### config.mk
export PLATFORM = ihp-sg13g2
export DESIGN_NAME = cpu_ctrl
export DESIGN_NICKNAME = d
export VERILOG_FILES = /design/src/rtl/cpu_pkg.sv /design/src/rtl/cpu_ctrl_dec.sv /design/src/rtl/cpu_ctrl.sv
export SDC_FILE = /design/constraint.sdc
export NUM_CORES = 1
export LEC_CHECK = 0
export ABC_AREA = 1
export BUFFER_PORTS_ARGS = -buffer_cell sg13g2_buf_4
export CAP_MARGIN = 15
export CELL_PAD_IN_SITES_DETAIL_PLACEMENT = 1
export CELL_PAD_IN_SITES_GLOBAL_PLACEMENT = 1
export CORE_MARGIN = 22
export CORE_UTILIZATION = 30
export DETAILED_ROUTE_END_ITERATION = 10
export PLACE_DENSITY = 0.78
export SKIP_CTS_REPAIR_TIMING = 1
export SYNTH_ARGS = -nofsm -noshare
export SYNTH_HDL_FRONTEND = slang
export SYNTH_SLANG_ARGS = --single-unit
### constraint.sdc
create_clock -name clk -period 0.87 [get_ports clk]
set_input_delay 0.174 -clock clk [delete_from_list [all_inputs] [get_ports clk]]
set_output_delay 0.174 -clock clk [all_outputs]
set_load 0.05 [all_outputs]
### src/rtl/cpu_pkg.sv
`default_nettype none
// ============================================================================
// Module : cpu_pkg
// Brief  : Shared types and constants for the 8-bit CPU control sequencer:
//          stage encoding, opcode field codes and the control strobe bundle
//          driven by cpu_ctrl_dec.
// Rev    : 1.0  initial release
// ============================================================================
package cpu_pkg;

  localparam int C_AW = 8;
  localparam int C_DW = 8;

  typedef enum logic [2:0] {
    S_WAIT   = 3'd0,
    S_FETCHA = 3'd1,
    S_FETCHB = 3'd2,
    S_EXECA  = 3'd3,
    S_EXECB  = 3'd4
  } state_t;

  // Opcode group field op[7:5]
  localparam logic [2:0] C_GRP_MEM = 3'b000;
  localparam logic [2:0] C_GRP_JMP = 3'b001;
  localparam logic [2:0] C_GRP_ALU = 3'b100;

  // Sub field op[4:3] within the MEM group
  localparam logic [1:0] C_SUB_LD  = 2'b01;
  localparam logic [1:0] C_SUB_ST  = 2'b10;

  // Jump encodings: unconditional JMP is 001_11_111, conditionals use r
  localparam logic [1:0] C_SUB_JMP = 2'b11;
  localparam logic [2:0] C_J_JMP   = 3'b111;
  localparam logic [2:0] C_J_C     = 3'b000;
  localparam logic [2:0] C_J_NC    = 3'b001;
  localparam logic [2:0] C_J_Z     = 3'b010;
  localparam logic [2:0] C_J_NZ    = 3'b011;

  localparam logic [C_DW-1:0] C_HLT = 8'h00;

  typedef struct packed {
    logic [C_AW-1:0] addr;
    logic            rden;
    logic            wren;
    logic            pc_inc;
    logic            pc_load;
    logic [C_AW-1:0] pc_in;
    logic [2:0]      asel;
    logic [2:0]      bsel;
    logic [2:0]      csel;
    logic            cload;
    logic            cin_sel;
    logic            alu_ena;
    logic [1:0]      alu_ctrl;
  } ctrl_t;

  // Condition evaluation for the four conditional jumps; other codes never
  // take the branch.
  function automatic logic jump_taken(input logic [2:0] cond,
                                      input logic       cflag,
                                      input logic       zflag);
    logic taken;
    taken = 1'b0;
    case (cond)
      C_J_C:   taken = cflag;
      C_J_NC:  taken = ~cflag;
      C_J_Z:   taken = zflag;
      C_J_NZ:  taken = ~zflag;
      default: taken = 1'b0;
    endcase
    return taken;
  endfunction

endpackage : cpu_pkg
`default_nettype wire

### src/rtl/cpu_ctrl_dec.sv
`default_nettype none
// ============================================================================
// Module : cpu_ctrl_dec
// Brief  : Purely combinational strobe decoder for the CPU sequencer.
// Ports  : state        - current stage
//          ira          - latched opcode
//          opnd         - operand (ram_q bypass in EXECA, irb otherwise)
//          pc_out       - current pc, used as fetch address
//          cflag/zflag  - alu flags for conditional jumps
//          ctrl         - control strobe bundle
// Rev    : 1.0  initial release
// ============================================================================
module cpu_ctrl_dec
  import cpu_pkg::*;
(
  input  state_t          state,
  input  logic [C_DW-1:0] ira,
  input  logic [C_DW-1:0] opnd,
  input  logic [C_AW-1:0] pc_out,
  input  logic            cflag,
  input  logic            zflag,
  output ctrl_t           ctrl
);

  logic [2:0] w_grp;
  logic [1:0] w_sub;
  logic [2:0] w_r;
  logic [2:0] w_ra;
  logic [2:0] w_rb;
  logic       w_unused;

  assign w_grp    = ira[7:5];
  assign w_sub    = ira[4:3];
  assign w_r      = ira[2:0];
  assign w_ra     = opnd[7:5];
  assign w_rb     = opnd[4:2];
  assign w_unused = &{1'b0, opnd[1:0]};

  always_comb begin
    ctrl = '0;
    case (state)
      S_FETCHA, S_FETCHB: begin
        ctrl.addr   = pc_out;
        ctrl.rden   = 1'b1;
        ctrl.pc_inc = 1'b1;
      end
      S_EXECA: begin
        case (w_grp)
          C_GRP_MEM: begin
            if (w_sub == C_SUB_LD) begin
              ctrl.addr = opnd;
              ctrl.rden = 1'b1;
            end else if (w_sub == C_SUB_ST) begin
              ctrl.addr = opnd;
              ctrl.asel = w_r;
              ctrl.wren = 1'b1;
            end
          end
          C_GRP_ALU: begin
            ctrl.asel     = w_ra;
            // INC/DEC are single-operand; keep bsel quiet for them
            ctrl.bsel     = w_sub[1] ? w_rb : 3'd0;
            ctrl.alu_ena  = 1'b1;
            ctrl.alu_ctrl = w_sub;
          end
          C_GRP_JMP: begin
            ctrl.pc_in = opnd;
            if (w_sub == C_SUB_JMP && w_r == C_J_JMP)
              ctrl.pc_load = 1'b1;
            else
              ctrl.pc_load = jump_taken(w_r, cflag, zflag);
          end
          default: ;
        endcase
      end
      S_EXECB: begin
        if (w_grp == C_GRP_MEM && w_sub == C_SUB_LD) begin
          ctrl.cload   = 1'b1;
          ctrl.csel    = w_r;
          ctrl.cin_sel = 1'b0;
        end else if (w_grp == C_GRP_ALU) begin
          ctrl.cload   = 1'b1;
          ctrl.csel    = w_ra;
          ctrl.cin_sel = 1'b1;
        end
      end
      default: ;
    endcase
  end

endmodule : cpu_ctrl_dec
`default_nettype wire

### src/rtl/cpu_ctrl.sv
`default_nettype none
// ============================================================================
// Module : cpu_ctrl
// Brief  : Stage sequencer for the 8-bit CPU. Owns the 5-state stage FSM,
//          the instruction registers ira/irb and the pending-halt flag, and
//          drives the pc, register file, alu and RAM strobes via
//          cpu_ctrl_dec.
// Ports  : clk, rst                 - clock, synchronous active-high reset
//          run, halt                - start / stop-at-boundary requests
//          ram_q, pc_out            - RAM read data, current pc
//          cflag, zflag             - alu flags
//          waits..execb             - one-hot stage indicators
//          addr, rden, wren         - RAM port controls
//          pc_inc, pc_load, pc_in   - pc controls
//          asel, bsel, csel, cload  - register file controls
//          cin_sel, alu_ena, alu_ctrl - datapath / alu controls
//          ira, irb                 - opcode / operand registers
// Rev    : 1.0  initial release
// ============================================================================
module cpu_ctrl
  import cpu_pkg::*;
#(
  parameter int AW = C_AW,
  parameter int DW = C_DW
) (
  input  logic          clk,
  input  logic          rst,
  input  logic          run,
  input  logic          halt,
  input  logic [DW-1:0] ram_q,
  input  logic [AW-1:0] pc_out,
  input  logic          cflag,
  input  logic          zflag,
  output logic          waits,
  output logic          fetcha,
  output logic          fetchb,
  output logic          execa,
  output logic          execb,
  output logic [AW-1:0] addr,
  output logic          rden,
  output logic          wren,
  output logic          pc_inc,
  output logic          pc_load,
  output logic [AW-1:0] pc_in,
  output logic [2:0]    asel,
  output logic [2:0]    bsel,
  output logic [2:0]    csel,
  output logic          cload,
  output logic          cin_sel,
  output logic          alu_ena,
  output logic [1:0]    alu_ctrl,
  output logic [DW-1:0] ira,
  output logic [DW-1:0] irb
);

  state_t        r_state;
  state_t        w_next;
  logic [DW-1:0] r_ira;
  logic [DW-1:0] r_irb;
  logic          r_halt_pend;
  logic [DW-1:0] w_opnd;
  ctrl_t         w_dec;
  ctrl_t         w_ctrl;

  // ---------------------------------------------------------------- FSM
  always_ff @(posedge clk) begin
    if (rst) r_state <= S_WAIT;
    else     r_state <= w_next;
  end

  always_comb begin
    w_next = r_state;
    case (r_state)
      S_WAIT:   if (run) w_next = S_FETCHA;
      S_FETCHA: w_next = S_FETCHB;
      S_FETCHB: w_next = S_EXECA;
      S_EXECA:  w_next = S_EXECB;
      S_EXECB:  w_next = (r_ira == C_HLT || r_halt_pend) ? S_WAIT : S_FETCHA;
      default:  w_next = S_WAIT;
    endcase
  end

  // ------------------------------------------- instruction regs / halt
  always_ff @(posedge clk) begin
    if (rst) begin
      r_ira       <= '0;
      r_irb       <= '0;
      r_halt_pend <= 1'b0;
    end else begin
      if (r_state == S_FETCHB) r_ira <= ram_q;
      if (r_state == S_EXECA)  r_irb <= ram_q;
      // Clearing on WAIT entry takes priority so a halt raised in the last
      // EXECB is not carried into the next run.
      if (w_next == S_WAIT)
        r_halt_pend <= 1'b0;
      else if (r_state != S_WAIT && halt)
        r_halt_pend <= 1'b1;
    end
  end

  // The operand byte is still on ram_q during EXECA; irb captures it on the
  // way out for use in EXECB.
  assign w_opnd = (r_state == S_EXECA) ? ram_q : r_irb;

  cpu_ctrl_dec u_dec (
    .state  (r_state),
    .ira    (r_ira),
    .opnd   (w_opnd),
    .pc_out (pc_out),
    .cflag  (cflag),
    .zflag  (zflag),
    .ctrl   (w_dec)
  );

  // Strobes are forced low while rst is high so an instruction aborted by
  // reset can neither write RAM nor load a register on the reset edge.
  assign w_ctrl = rst ? '0 : w_dec;

  // ---------------------------------------------------------- outputs
  assign waits    = (r_state == S_WAIT);
  assign fetcha   = (r_state == S_FETCHA);
  assign fetchb   = (r_state == S_FETCHB);
  assign execa    = (r_state == S_EXECA);
  assign execb    = (r_state == S_EXECB);

  assign addr     = w_ctrl.addr;
  assign rden     = w_ctrl.rden;
  assign wren     = w_ctrl.wren;
  assign pc_inc   = w_ctrl.pc_inc;
  assign pc_load  = w_ctrl.pc_load;
  assign pc_in    = w_ctrl.pc_in;
  assign asel     = w_ctrl.asel;
  assign bsel     = w_ctrl.bsel;
  assign csel     = w_ctrl.csel;
  assign cload    = w_ctrl.cload;
  assign cin_sel  = w_ctrl.cin_sel;
  assign alu_ena  = w_ctrl.alu_ena;
  assign alu_ctrl = w_ctrl.alu_ctrl;

  assign ira      = r_ira;
  assign irb      = r_irb;

endmodule : cpu_ctrl
`default_nettype wire

==> Implementation_results.wiki, run 1 <==
{| class="wikitable"
! Metric !! Value
|-
| Global routing Metal4 resource utilization || 0%
|-
| Post-synth cell types || 23
|-
| Yosys top cell area share || 42.5%
|-
| Share of the yosys chip area belonging to registers || 42.5%
|-
| Synth warnings || 1
|-
| Die width || 132 um
|-
| Worst path buffer plus inverter count || 3
|-
| Post-route antenna net violation count || 0
|-
| First-pass DRT Iterations || 4
|-
| Number of violations of the max-capacitance limit || 0
|-
| Most used cell, CP || nor2_2
|-
| Family with the most delay on the worst path || simple AND/OR/NAND/NOR gates
|-
| Max stage delay cell, worst path || dfrbpq_2
|-
| Pins Over Slew Limit || 0
|-
| Clock slew at reported path FFs || 40 ps
|-
| Clock Tree Buf Depth || 2
|-
| Site Rows || 23
|-
| Synthesis-stage register bit count || 20
|-
| Peak supply drop || 0.00696 V
|-
| Clock tree sinks || 20
|-
| GRT Max-Usage Layer || Metal2
|-
| Global-route wire length before repair || 12.5 mm
|-
| Share of post-route cells with drive strength above 1 || 50.3%
|-
| Core ar. || 7600 um^2
|-
| Routed via count divided by cell count || 5.04
|-
| Violations in the final reports || setup timing
|-
| Fin crit period || 1420 ps
|-
| Crit path kind || reg2out
|-
| Initial core utilization || 30.4%
|-
| Final hold violation count || 0
|-
| Slew at the pin with the worst max-slew slack || 219 ps
|-
| Worst clock skew || 3.13 ps
|-
| Dpl ws || -321 ps
|-
| Vias in the first global route || 1799
|-
| Metal3 Resource Use GR || 10.4%
|-
| Syn Area/Cell || 12.5 um^2
|-
| Category of the worst setup path capture point || output pin
|-
| Number of DRC violations after detailed routing || 0
|-
| Initial drt markers || 96
|-
| Sum of net half-perimeters after detailed placement || 7.43 mm
|-
| Startpoint Class || flip-flop
|-
| Post-layout nets || 380
|-
| Number of antenna violations at the first check in global routing || 0
|-
| Antenna cells || 0
|-
| Normalized max-slew margin || 91.3%
|-
| Number of placed I/O pins || 77
|-
| Final Core Density || 65.1%
|-
| Metal2 Usage GRT || 17.1%
|-
| Root buf cell || buf_4
|-
| RSZ-0062 raised after global routing || yes
|-
| Max Fclk || 0.704 GHz
|-
| Gpl congestion || 0.581
|-
| Post-synthesis cell area || 2310 um^2
|-
| Post-synthesis cell count || 185
|-
| Largest stage delay, worst path || 200 ps
|-
| Total length of routed wires || 9.86 mm
|-
| Number of CTS-inserted buffers || 5
|-
| Total number of vias || 1804
|-
| Worst Path Required || 700 ps
|-
| Largest net degree at the start of global routing || 9
|-
| Crit-path cells || inv_4 > nor2_2 > nand2_2 > nor2_2 > inv_2 > nor2_2 > nand2_2 > nor2_2 > buf_8
|-
| Clock latency at the later pin of the worst-skew pair || 190 ps
|-
| Die Outline Area || 17300 um^2
|-
| Pins over their fanout limit || 0
|-
| Die height || 132 um
|-
| Number of H-tree branching levels || 2
|-
| Biggest fanout along the worst timing path || 5
|-
| Cell taking the most area after synthesis || dfrbpq_1
|-
| Crit share post-route || 163%
|-
| Dominant cells by area after synthesis || dfrbpq_1, nand2_1, o21ai_1
|-
| Total power of the final layout || 2.85 mW
|-
| Post-synthesis to final-layout area growth || 114%
|-
| Gr usage total || 6.67%
|-
| Final worst-path setup slack || -551 ps
|-
| Final setup violation count || 58
|-
| Data arrival time of the critical path || 1250 ps
|-
| Finished Cell Area || 4940 um^2
|-
| Count of input and output buffers || 76
|-
| Class of the tightest hold or removal check || in2reg
|-
| Placed standard-cell area || 4170 um^2
|-
| Run status || finished with violations
|-
| PD cells || 577 nW/um^2
|-
| Average wire per cell in the routed design || 27.5 um
|-
| Clock tree from TritonCTS || built
|-
| GR Overflow Total || 0
|-
| Inserted tap cell count || 0
|-
| Static leakage || 180 nW
|}
==> layout make-up <==
type	instances	area (um^2)
inverter	29	203
clock buffer	7	87.1
tie	20	145
timing repair buffer	151	2220
fill	540	2650
sequential	20	998
multi-input combinational	131	1280
==> layout by cell type, fill, tap and decap left out <==
| master | n |
|---|---|
| buf_4 | 53 |
| buf_1 | 51 |
| buf_8 | 37 |
| nand2_2 | 30 |
| o21ai_1 | 25 |
| tiehi | 20 |
| inv_1 | 18 |
| nor2_2 | 16 |
| nand2_1 | 13 |
| a21oi_1 | 13 |
| buf_2 | 13 |
| dfrbpq_2 | 10 |
| dfrbpq_1 | 10 |
| nor2_1 | 7 |
| inv_2 | 6 |
| nand3_1 | 5 |
| and2_1 | 5 |
| inv_4 | 4 |
| buf_16 | 4 |
| nand4_1 | 3 |
| a21oi_2 | 3 |
| nand2b_1 | 2 |
| nor3_1 | 2 |
| nor3_2 | 2 |
| nor2b_1 | 2 |
| inv_8 | 1 |
| xnor2_1 | 1 |
| a22oi_1 | 1 |
| nand2b_2 | 1 |
==> sequential cells by signal, indices dropped and copies added, names as in the netlist <==
signal       flops
irb              8
r_state          3
ira              8
r_halt_pend      1
==> synth_stat cells <==
cell      count
nand4_1       3
xnor2_1       1
nand2_1      40
o21ai_1      25
buf_2         2
and2_1        5
a21oi_1      15
inv_4         1
nor2b_1       2
dfrbpq_1     20
nand3_1       5
a21oi_2       1
nand2b_1      3
a22oi_1       1
nor3_1        3
tiehi         1
inv_2         3
nor3_2        1
nand2_2       3
inv_1        25
buf_1         2
nor2_1       19
nor2_2        4
==> worst reg2reg max path: cells and delay by family, from the launching register on <==
| kind | cells | stage delay (ps) |
|---|---|---|
| compound gates | 1 | 190 |
| buf+inv | 4 | 340 |
| simple gates | 3 | 220 |
| flops | 1 | 200 |
==> where the power goes <==
part,switching [mW],internal [mW]
Clock,0.232,0.238
Sequential,0.0345,1.34
Combinational,0.528,0.481
Total,0.795,2.06
==> metrics by stage <==
| stage | std cells | setup TNS (ps) | hold WS (ps) |
|---|---|---|---|
| 2_1_floorplan | 204 | -8640 | 230 |
| 3_3_place_gp | 340 | -9360 | 329 |
| 3_5_place_dp | 340 | -11340 | 328 |
| 4_1_cts | 347 | -20050 | 149 |
| 5_1_grt | 358 | -23770 | 153 |
| 6_report | 358 | -19840 | 161 |
==> worst paths after layout <==
path,start,endpoint,slack [ps],depth (start not counted)
worst min-delay path,rst,r_state[2],160,2
worst max-delay path,r_state[1],bsel[0],-550,9
worst max register to register,r_state[1],irb[6],-190,8
worst min register to register,irb[4],irb[4],350,2
==> layer usage <==
layer	vias up	wire length, um
Metal1	931	-
Metal2	843	5690
Metal3	30	4040
Metal4	0	123
Metal5	-	0
==> cell families (layout without fill, tap and decap cells) <==
group	after synthesis	in the layout	synth area share, %
XOR/XNOR	1	1	0.629
buffers and inverters	33	187	8.73
AO/OA/AOI/OAI	42	42	16.8
AND/OR/NAND/NOR	88	88	31.1
other	1	20	0.314
flip-flops	20	20	42.5
No activity file was read; power rests on OpenSTA's default activity.
==> run 2, diff against run 1 <==
--- a/config.mk
+++ b/config.mk
@@ -8,12 +8,10 @@
 export ABC_AREA = 1
 export BUFFER_PORTS_ARGS = -buffer_cell sg13g2_buf_4
 export CAP_MARGIN = 15
-export CELL_PAD_IN_SITES_DETAIL_PLACEMENT = 1
-export CELL_PAD_IN_SITES_GLOBAL_PLACEMENT = 1
 export CORE_MARGIN = 22
-export CORE_UTILIZATION = 30
+export CORE_UTILIZATION = 42
 export DETAILED_ROUTE_END_ITERATION = 10
-export PLACE_DENSITY = 0.78
+export PLACE_DENSITY = 0.77
 export SKIP_CTS_REPAIR_TIMING = 1
 export SYNTH_ARGS = -nofsm -noshare
 export SYNTH_HDL_FRONTEND = slang
==> Implementation_results.wiki, run 2 (synthesis gave the netlist of run 1 again) <==
{| class="wikitable"
! Metric !! Value
|-
| Run status || finished with violations
|-
| Violations in the final reports || setup timing
|-
| Normalized max-slew margin || 91.4%
|-
| Inserted tap cell count || 0
|-
| Crit share post-route || 161%
|-
| Number of violations of the max-capacitance limit || 0
|-
| Crit path kind || reg2out
|-
| Category of the worst setup path capture point || output pin
|-
| Initial core utilization || 43.5%
|-
| Clock tree from TritonCTS || built
|-
| Slew at the pin with the worst max-slew slack || 215 ps
|-
| Total placed cells including tap cells || 339
|-
| Total power of the final layout || 2.71 mW
|-
| Final hold violation count || 0
|-
| Share of post-route cells with drive strength above 1 || 45.5%
|-
| Most common library cell in the layout ignoring fill and taps || buf_1
|-
| Worst Path Required || 700 ps
|-
| Crit-path cells || inv_4 > nor2_2 > nand2_2 > nor2_2 > inv_2 > nor2_2 > nand2_2 > nor2_2 > buf_8
|-
| Root buf cell || buf_4
|-
| Clock latency at the later pin of the worst-skew pair || 190 ps
|-
| Pins Over Slew Limit || 0
|-
| Clock Tree Buf Depth || 2
|-
| Dpl ws || -317 ps
|-
| Total number of vias || 1734
|-
| Biggest fanout along the worst timing path || 5
|-
| Startpoint Class || flip-flop
|-
| Post-synthesis to final-layout area growth || 107%
|-
| Vias in the first global route || 1693
|-
| Gr usage total || 7.47%
|-
| Worst R2R Path Depth || 8
|-
| Static leakage || 98.4 nW
|-
| Post-route antenna net violation count || 0
|-
| Pins over their fanout limit || 0
|-
| Number of H-tree branching levels || 2
|-
| Number of antenna violations at the first check in global routing || 0
|-
| Number of DRC violations after detailed routing || 0
|-
| Max stage delay cell, worst path || dfrbpq_2
|-
| Highest-count cells in the layout ignoring fill and taps || buf_1, buf_4, buf_8
|-
| Worst path buffer plus inverter count || 3
|-
| Most used cell, CP || nor2_2
|-
| Global-route wire length before repair || 11.2 mm
|-
| Clock tree sinks || 20
|-
| Final setup violation count || 46
|-
| Die width || 118 um
|-
| Core ar. || 5310 um^2
|-
| Count of input and output buffers || 76
|-
| Largest net degree at the start of global routing || 9
|-
| Peak supply drop || 0.00993 V
|-
| Number of placed I/O pins || 77
|-
| Critical R2R Launch || r_state[1]
|-
| PD cells || 569 nW/um^2
|-
| Final standard cell count with taps included and fillers excluded || 354
|-
| Post-layout nets || 375
|-
| Gpl congestion || 0.612
|-
| Die Outline Area || 14000 um^2
|-
| Setup crit start || r_state[1]
|-
| Crit path depth || 9
|-
| End of the worst register-to-register path || irb[5]
|-
| Site Rows || 19
|-
| Fin crit period || 1400 ps
|-
| Total length of routed wires || 8.19 mm
|-
| Max Fclk || 0.712 GHz
|-
| Initial drt markers || 111
|-
| Final worst-path setup slack || -534 ps
|-
| Number of CTS-inserted buffers || 5
|-
| Clock slew at reported path FFs || 40 ps
|-
| GR Overflow Total || 0
|-
| Class of the tightest hold or removal check || in2reg
|-
| Antenna cells || 0
|-
| Die height || 118 um
|-
| Largest stage delay, worst path || 200 ps
|-
| Worst clock skew || 3.53 ps
|-
| Data arrival time of the critical path || 1230 ps
|-
| Average wire per cell in the routed design || 23.1 um
|-
| Crit path to || bsel[1]
|-
| RSZ-0062 raised after global routing || yes
|-
| Routed via count divided by cell count || 4.90
|-
| Reg2reg setup slack || -200 ps
|-
| First-pass DRT Iterations || 4
|-
| Sum of net half-perimeters after detailed placement || 6.39 mm
|-
| Family with the most delay on the worst path || simple AND/OR/NAND/NOR gates
|}
[run 2: changes by cell type in the layout (fill, tap and decap cells not counted), sizes merged]
cell,before,now
buf,158,154
[run 2: worst min path at each step]
stage,from,endpoint,slack [ps],depth (start not counted)
final,rst,r_state[2],170,2
after global routing,rst,r_state[2],150,2
after CTS,rst,r_state[2],150,2
after detailed placement,irb[2],irb[2],330,2
after global placement,irb[2],irb[2],320,2
after floorplan,rst,r_state[0],230,1
[run 2: through the flow]
step | area [um^2] | util [%] | hold WS (ps) | TNS, ps
global placement | 4170 | 78.5 | 322 | -9360
global route | 4770 | 89.9 | 154 | -21160
detailed placement | 4170 | 78.5 | 332 | -10270
finish | 4770 | 89.9 | 170 | -17480
floorplan | 2590 | - | 230 | -8640
CTS | 4260 | 80.2 | 151 | -18710
[run 2: report_power, final]
part           internal (mW)  switching (mW)  total (mW)
combinational          0.403           0.484       0.887
clock                  0.250           0.203       0.453
sequential              1.34          0.0336        1.37
total                   1.99           0.721        2.71
[run 2: worst register-to-register path, delay by kind of cell, from the launching register on]
kind	cells	stage delay (ps)
compound gates	1	200
buf+inv	4	320
flops	1	200
simple gates	3	230
[run 2: final cells by class]
| class | instances | area, um^2 |
|---|---|---|
| multi-input cells | 131 | 1250 |
| repair buffers | 146 | 2090 |
| tie cells | 20 | 145 |
| fillers | 158 | 537 |
| inverters | 29 | 191 |
| flip-flops and latches | 20 | 998 |
| clock buffers | 8 | 94.3 |
[run 2: routing by layer]
layer / up-vias / global-route usage, % / wire, um
Metal4: 0 / 0 / 231
Metal5: - / 0 / 0
Metal2: 771 / 18.3 / 4360
Metal1: 924 / - / -
Metal3: 39 / 12.3 / 3600
==> run 3, diff against run 2 <==
==> constraint.sdc (replaced) <==
create_clock -name clk -period 0.87 [get_ports clk]
set_input_delay 0.174 -clock clk [delete_from_list [all_inputs] [get_ports clk]]
set_output_delay 0.174 -clock clk [all_outputs]
set_load 0.02 [all_outputs]
==> Implementation_results.wiki, run 3 (synthesis gave the netlist of run 1 again) <==
{| class="wikitable"
! Metric !! Value
|-
| Run status || finished with violations
|-
| Violations in the final reports || setup timing
|-
| Initial core utilization || 43.5%
|-
| Most used cell, CP || nor2_2
|-
| Core ar. || 5310 um^2
|-
| Sum of net half-perimeters after detailed placement || 6.51 mm
|-
| Worst Min Path Start || rst
|-
| Largest net degree at the start of global routing || 9
|-
| Fin crit period || 1440 ps
|-
| Clock latency at the later pin of the worst-skew pair || 200 ps
|-
| Post-layout nets || 377
|-
| Inserted tap cell count || 0
|-
| Cell internal power dissipation || 2.06 mW
|-
| Root buf cell || buf_4
|-
| Worst clock skew || 12.7 ps
|-
| Proportion of total power due to net switching || 26.3%
|-
| Die height || 118 um
|-
| Total placed cells including tap cells || 336
|-
| Setup crit start || r_state[1]
|-
| Final Core Density || 93.2%
|-
| Finished Cell Area || 4950 um^2
|-
| Max Fclk || 0.695 GHz
|-
| Worst R2R Path Depth || 8
|-
| Category of the worst setup path capture point || output pin
|-
| RSZ-0062 raised after global routing || yes
|-
| Peak supply drop || 0.00594 V
|-
| Combinational cell fraction of total power || 32.6%
|-
| Largest stage delay, worst path || 210 ps
|-
| Crit share post-route || 165%
|-
| Antenna cells || 0
|-
| Final standard cell count with taps included and fillers excluded || 356
|-
| PD cells || 565 nW/um^2
|-
| Share of post-route cells with drive strength above 1 || 47.5%
|-
| Total length of routed wires || 10.7 mm
|-
| Vias in the first global route || 1699
|-
| Switching pwr || 0.734 mW
|-
| Worst Path Required || 700 ps
|-
| Crit path depth || 9
|-
| Data arrival time of the critical path || 1270 ps
|-
| Critical R2R Launch || r_state[1]
|-
| Placed standard-cell area || 4140 um^2
|-
| Clock tree from TritonCTS || built
|-
| Total number of vias || 2072
|-
| Highest-count cells in the layout ignoring fill and taps || buf_4, buf_1, buf_8
|-
| Number of DRC violations after detailed routing || 0
|-
| Max stage delay cell, worst path || dfrbpq_2
|-
| Static leakage || 96.9 nW
|-
| Crit-path cells || inv_4 > nor2_2 > nand2_2 > nor2_2 > inv_2 > nor2_2 > nand2_1 > o21ai_1 > buf_4
|-
| Number of antenna violations at the first check in global routing || 0
|-
| Sequential fraction of design power || 49.2%
|-
| First-pass DRT Iterations || 4
|-
| Share of total power in the clock network || 18.2%
|-
| Final hold violation count || 0
|-
| Biggest fanout along the worst timing path || 5
|-
| Number of H-tree branching levels || 2
|-
| Average wire per cell in the routed design || 30.1 um
|-
| Number of CTS-inserted buffers || 5
|-
| Site Rows || 19
|-
| Clock Tree Buf Depth || 2
|-
| Family with the most delay on the worst path || simple AND/OR/NAND/NOR gates
|-
| Die Outline Area || 14000 um^2
|-
| Global-route wire length before repair || 11.4 mm
|-
| Gr usage total || 7.58%
|-
| Number of placed I/O pins || 77
|-
| Slew at the pin with the worst max-slew slack || 216 ps
|-
| Initial drt markers || 209
|-
| Startpoint Class || flip-flop
|-
| Worst path buffer plus inverter count || 3
|-
| Class of the tightest hold or removal check || in2reg
|-
| Clock slew at reported path FFs || 50 ps
|-
| Number of violations of the max-capacitance limit || 0
|-
| GR Overflow Total || 0
|-
| Normalized max-slew margin || 91.4%
|-
| Final setup violation count || 58
|-
| Clock tree sinks || 20
|-
| Crit path kind || reg2out
|-
| Final worst-path setup slack || -570 ps
|-
| Routed via count divided by cell count || 5.82
|-
| Worst hold path depth || 3
|-
| Post-route antenna net violation count || 0
|-
| Die width || 118 um
|-
| Gpl congestion || 0.581
|-
| Aggregate negative setup slack || -21310 ps
|-
| Most common library cell in the layout ignoring fill and taps || buf_4
|-
| Count of input and output buffers || 76
|-
| Post-synthesis to final-layout area growth || 114%
|-
| Pins over their fanout limit || 0
|-
| Pins Over Slew Limit || 0
|}
## run 3: changes by cell type in the layout (fill, tap and decap cells not counted), sizes merged
cell	delta
buf	+2
## run 3: layout make-up
type / count / area (um^2)
timing repair buffer: 148 / 2240
multi-input combinational: 131 / 1260
sequential: 20 / 991
fill: 124 / 359
inverter: 29 / 210
tie: 20 / 145
clock buffer: 8 / 94.3
## run 3: power groups by stage
stage          clock, mW  combinational, mW  sequential, mW
6_report           0.510              0.912            1.38
3_5_place_dp           0              0.624            1.38
2_1_floorplan          0              0.245            1.41
5_1_grt            0.541              0.963            1.38
3_3_place_gp           0              0.615            1.38
4_1_cts            0.490              0.627            1.37
## run 3: tightest hold or removal path, stage by stage
cell	delay, ps
buf_4	70
nor2_2	60
buf_1	70
## run 3: final timing paths
path | endpoint | slack (ps)
max | asel[2] | -570
min reg2reg | irb[3] | 350
max reg2reg | r_state[0] | -250
min | r_state[2] | 200
## run 3: metrics by stage
stage / total power, mW / worst slack, ps / hold slack, ps
after floorplan: 1.65 / -170 / 230
after global placement: 2.00 / -215 / 325
after detailed placement: 2.01 / -231 / 327
after CTS: 2.49 / -458 / 136
after global routing: 2.88 / -683 / 200
final: 2.80 / -570 / 202
## run 3: metal layers
metal | part of all wire (%) | wire, um | track usage, % | up-vias
Metal1 | - | - | - | 926
Metal2 | 53 | 5670 | 19.9 | 985
Metal5 | 0.10 | 11 | 0 | -
Metal4 | 8.7 | 930 | 0 | 4
Metal3 | 38 | 4090 | 11.5 | 157
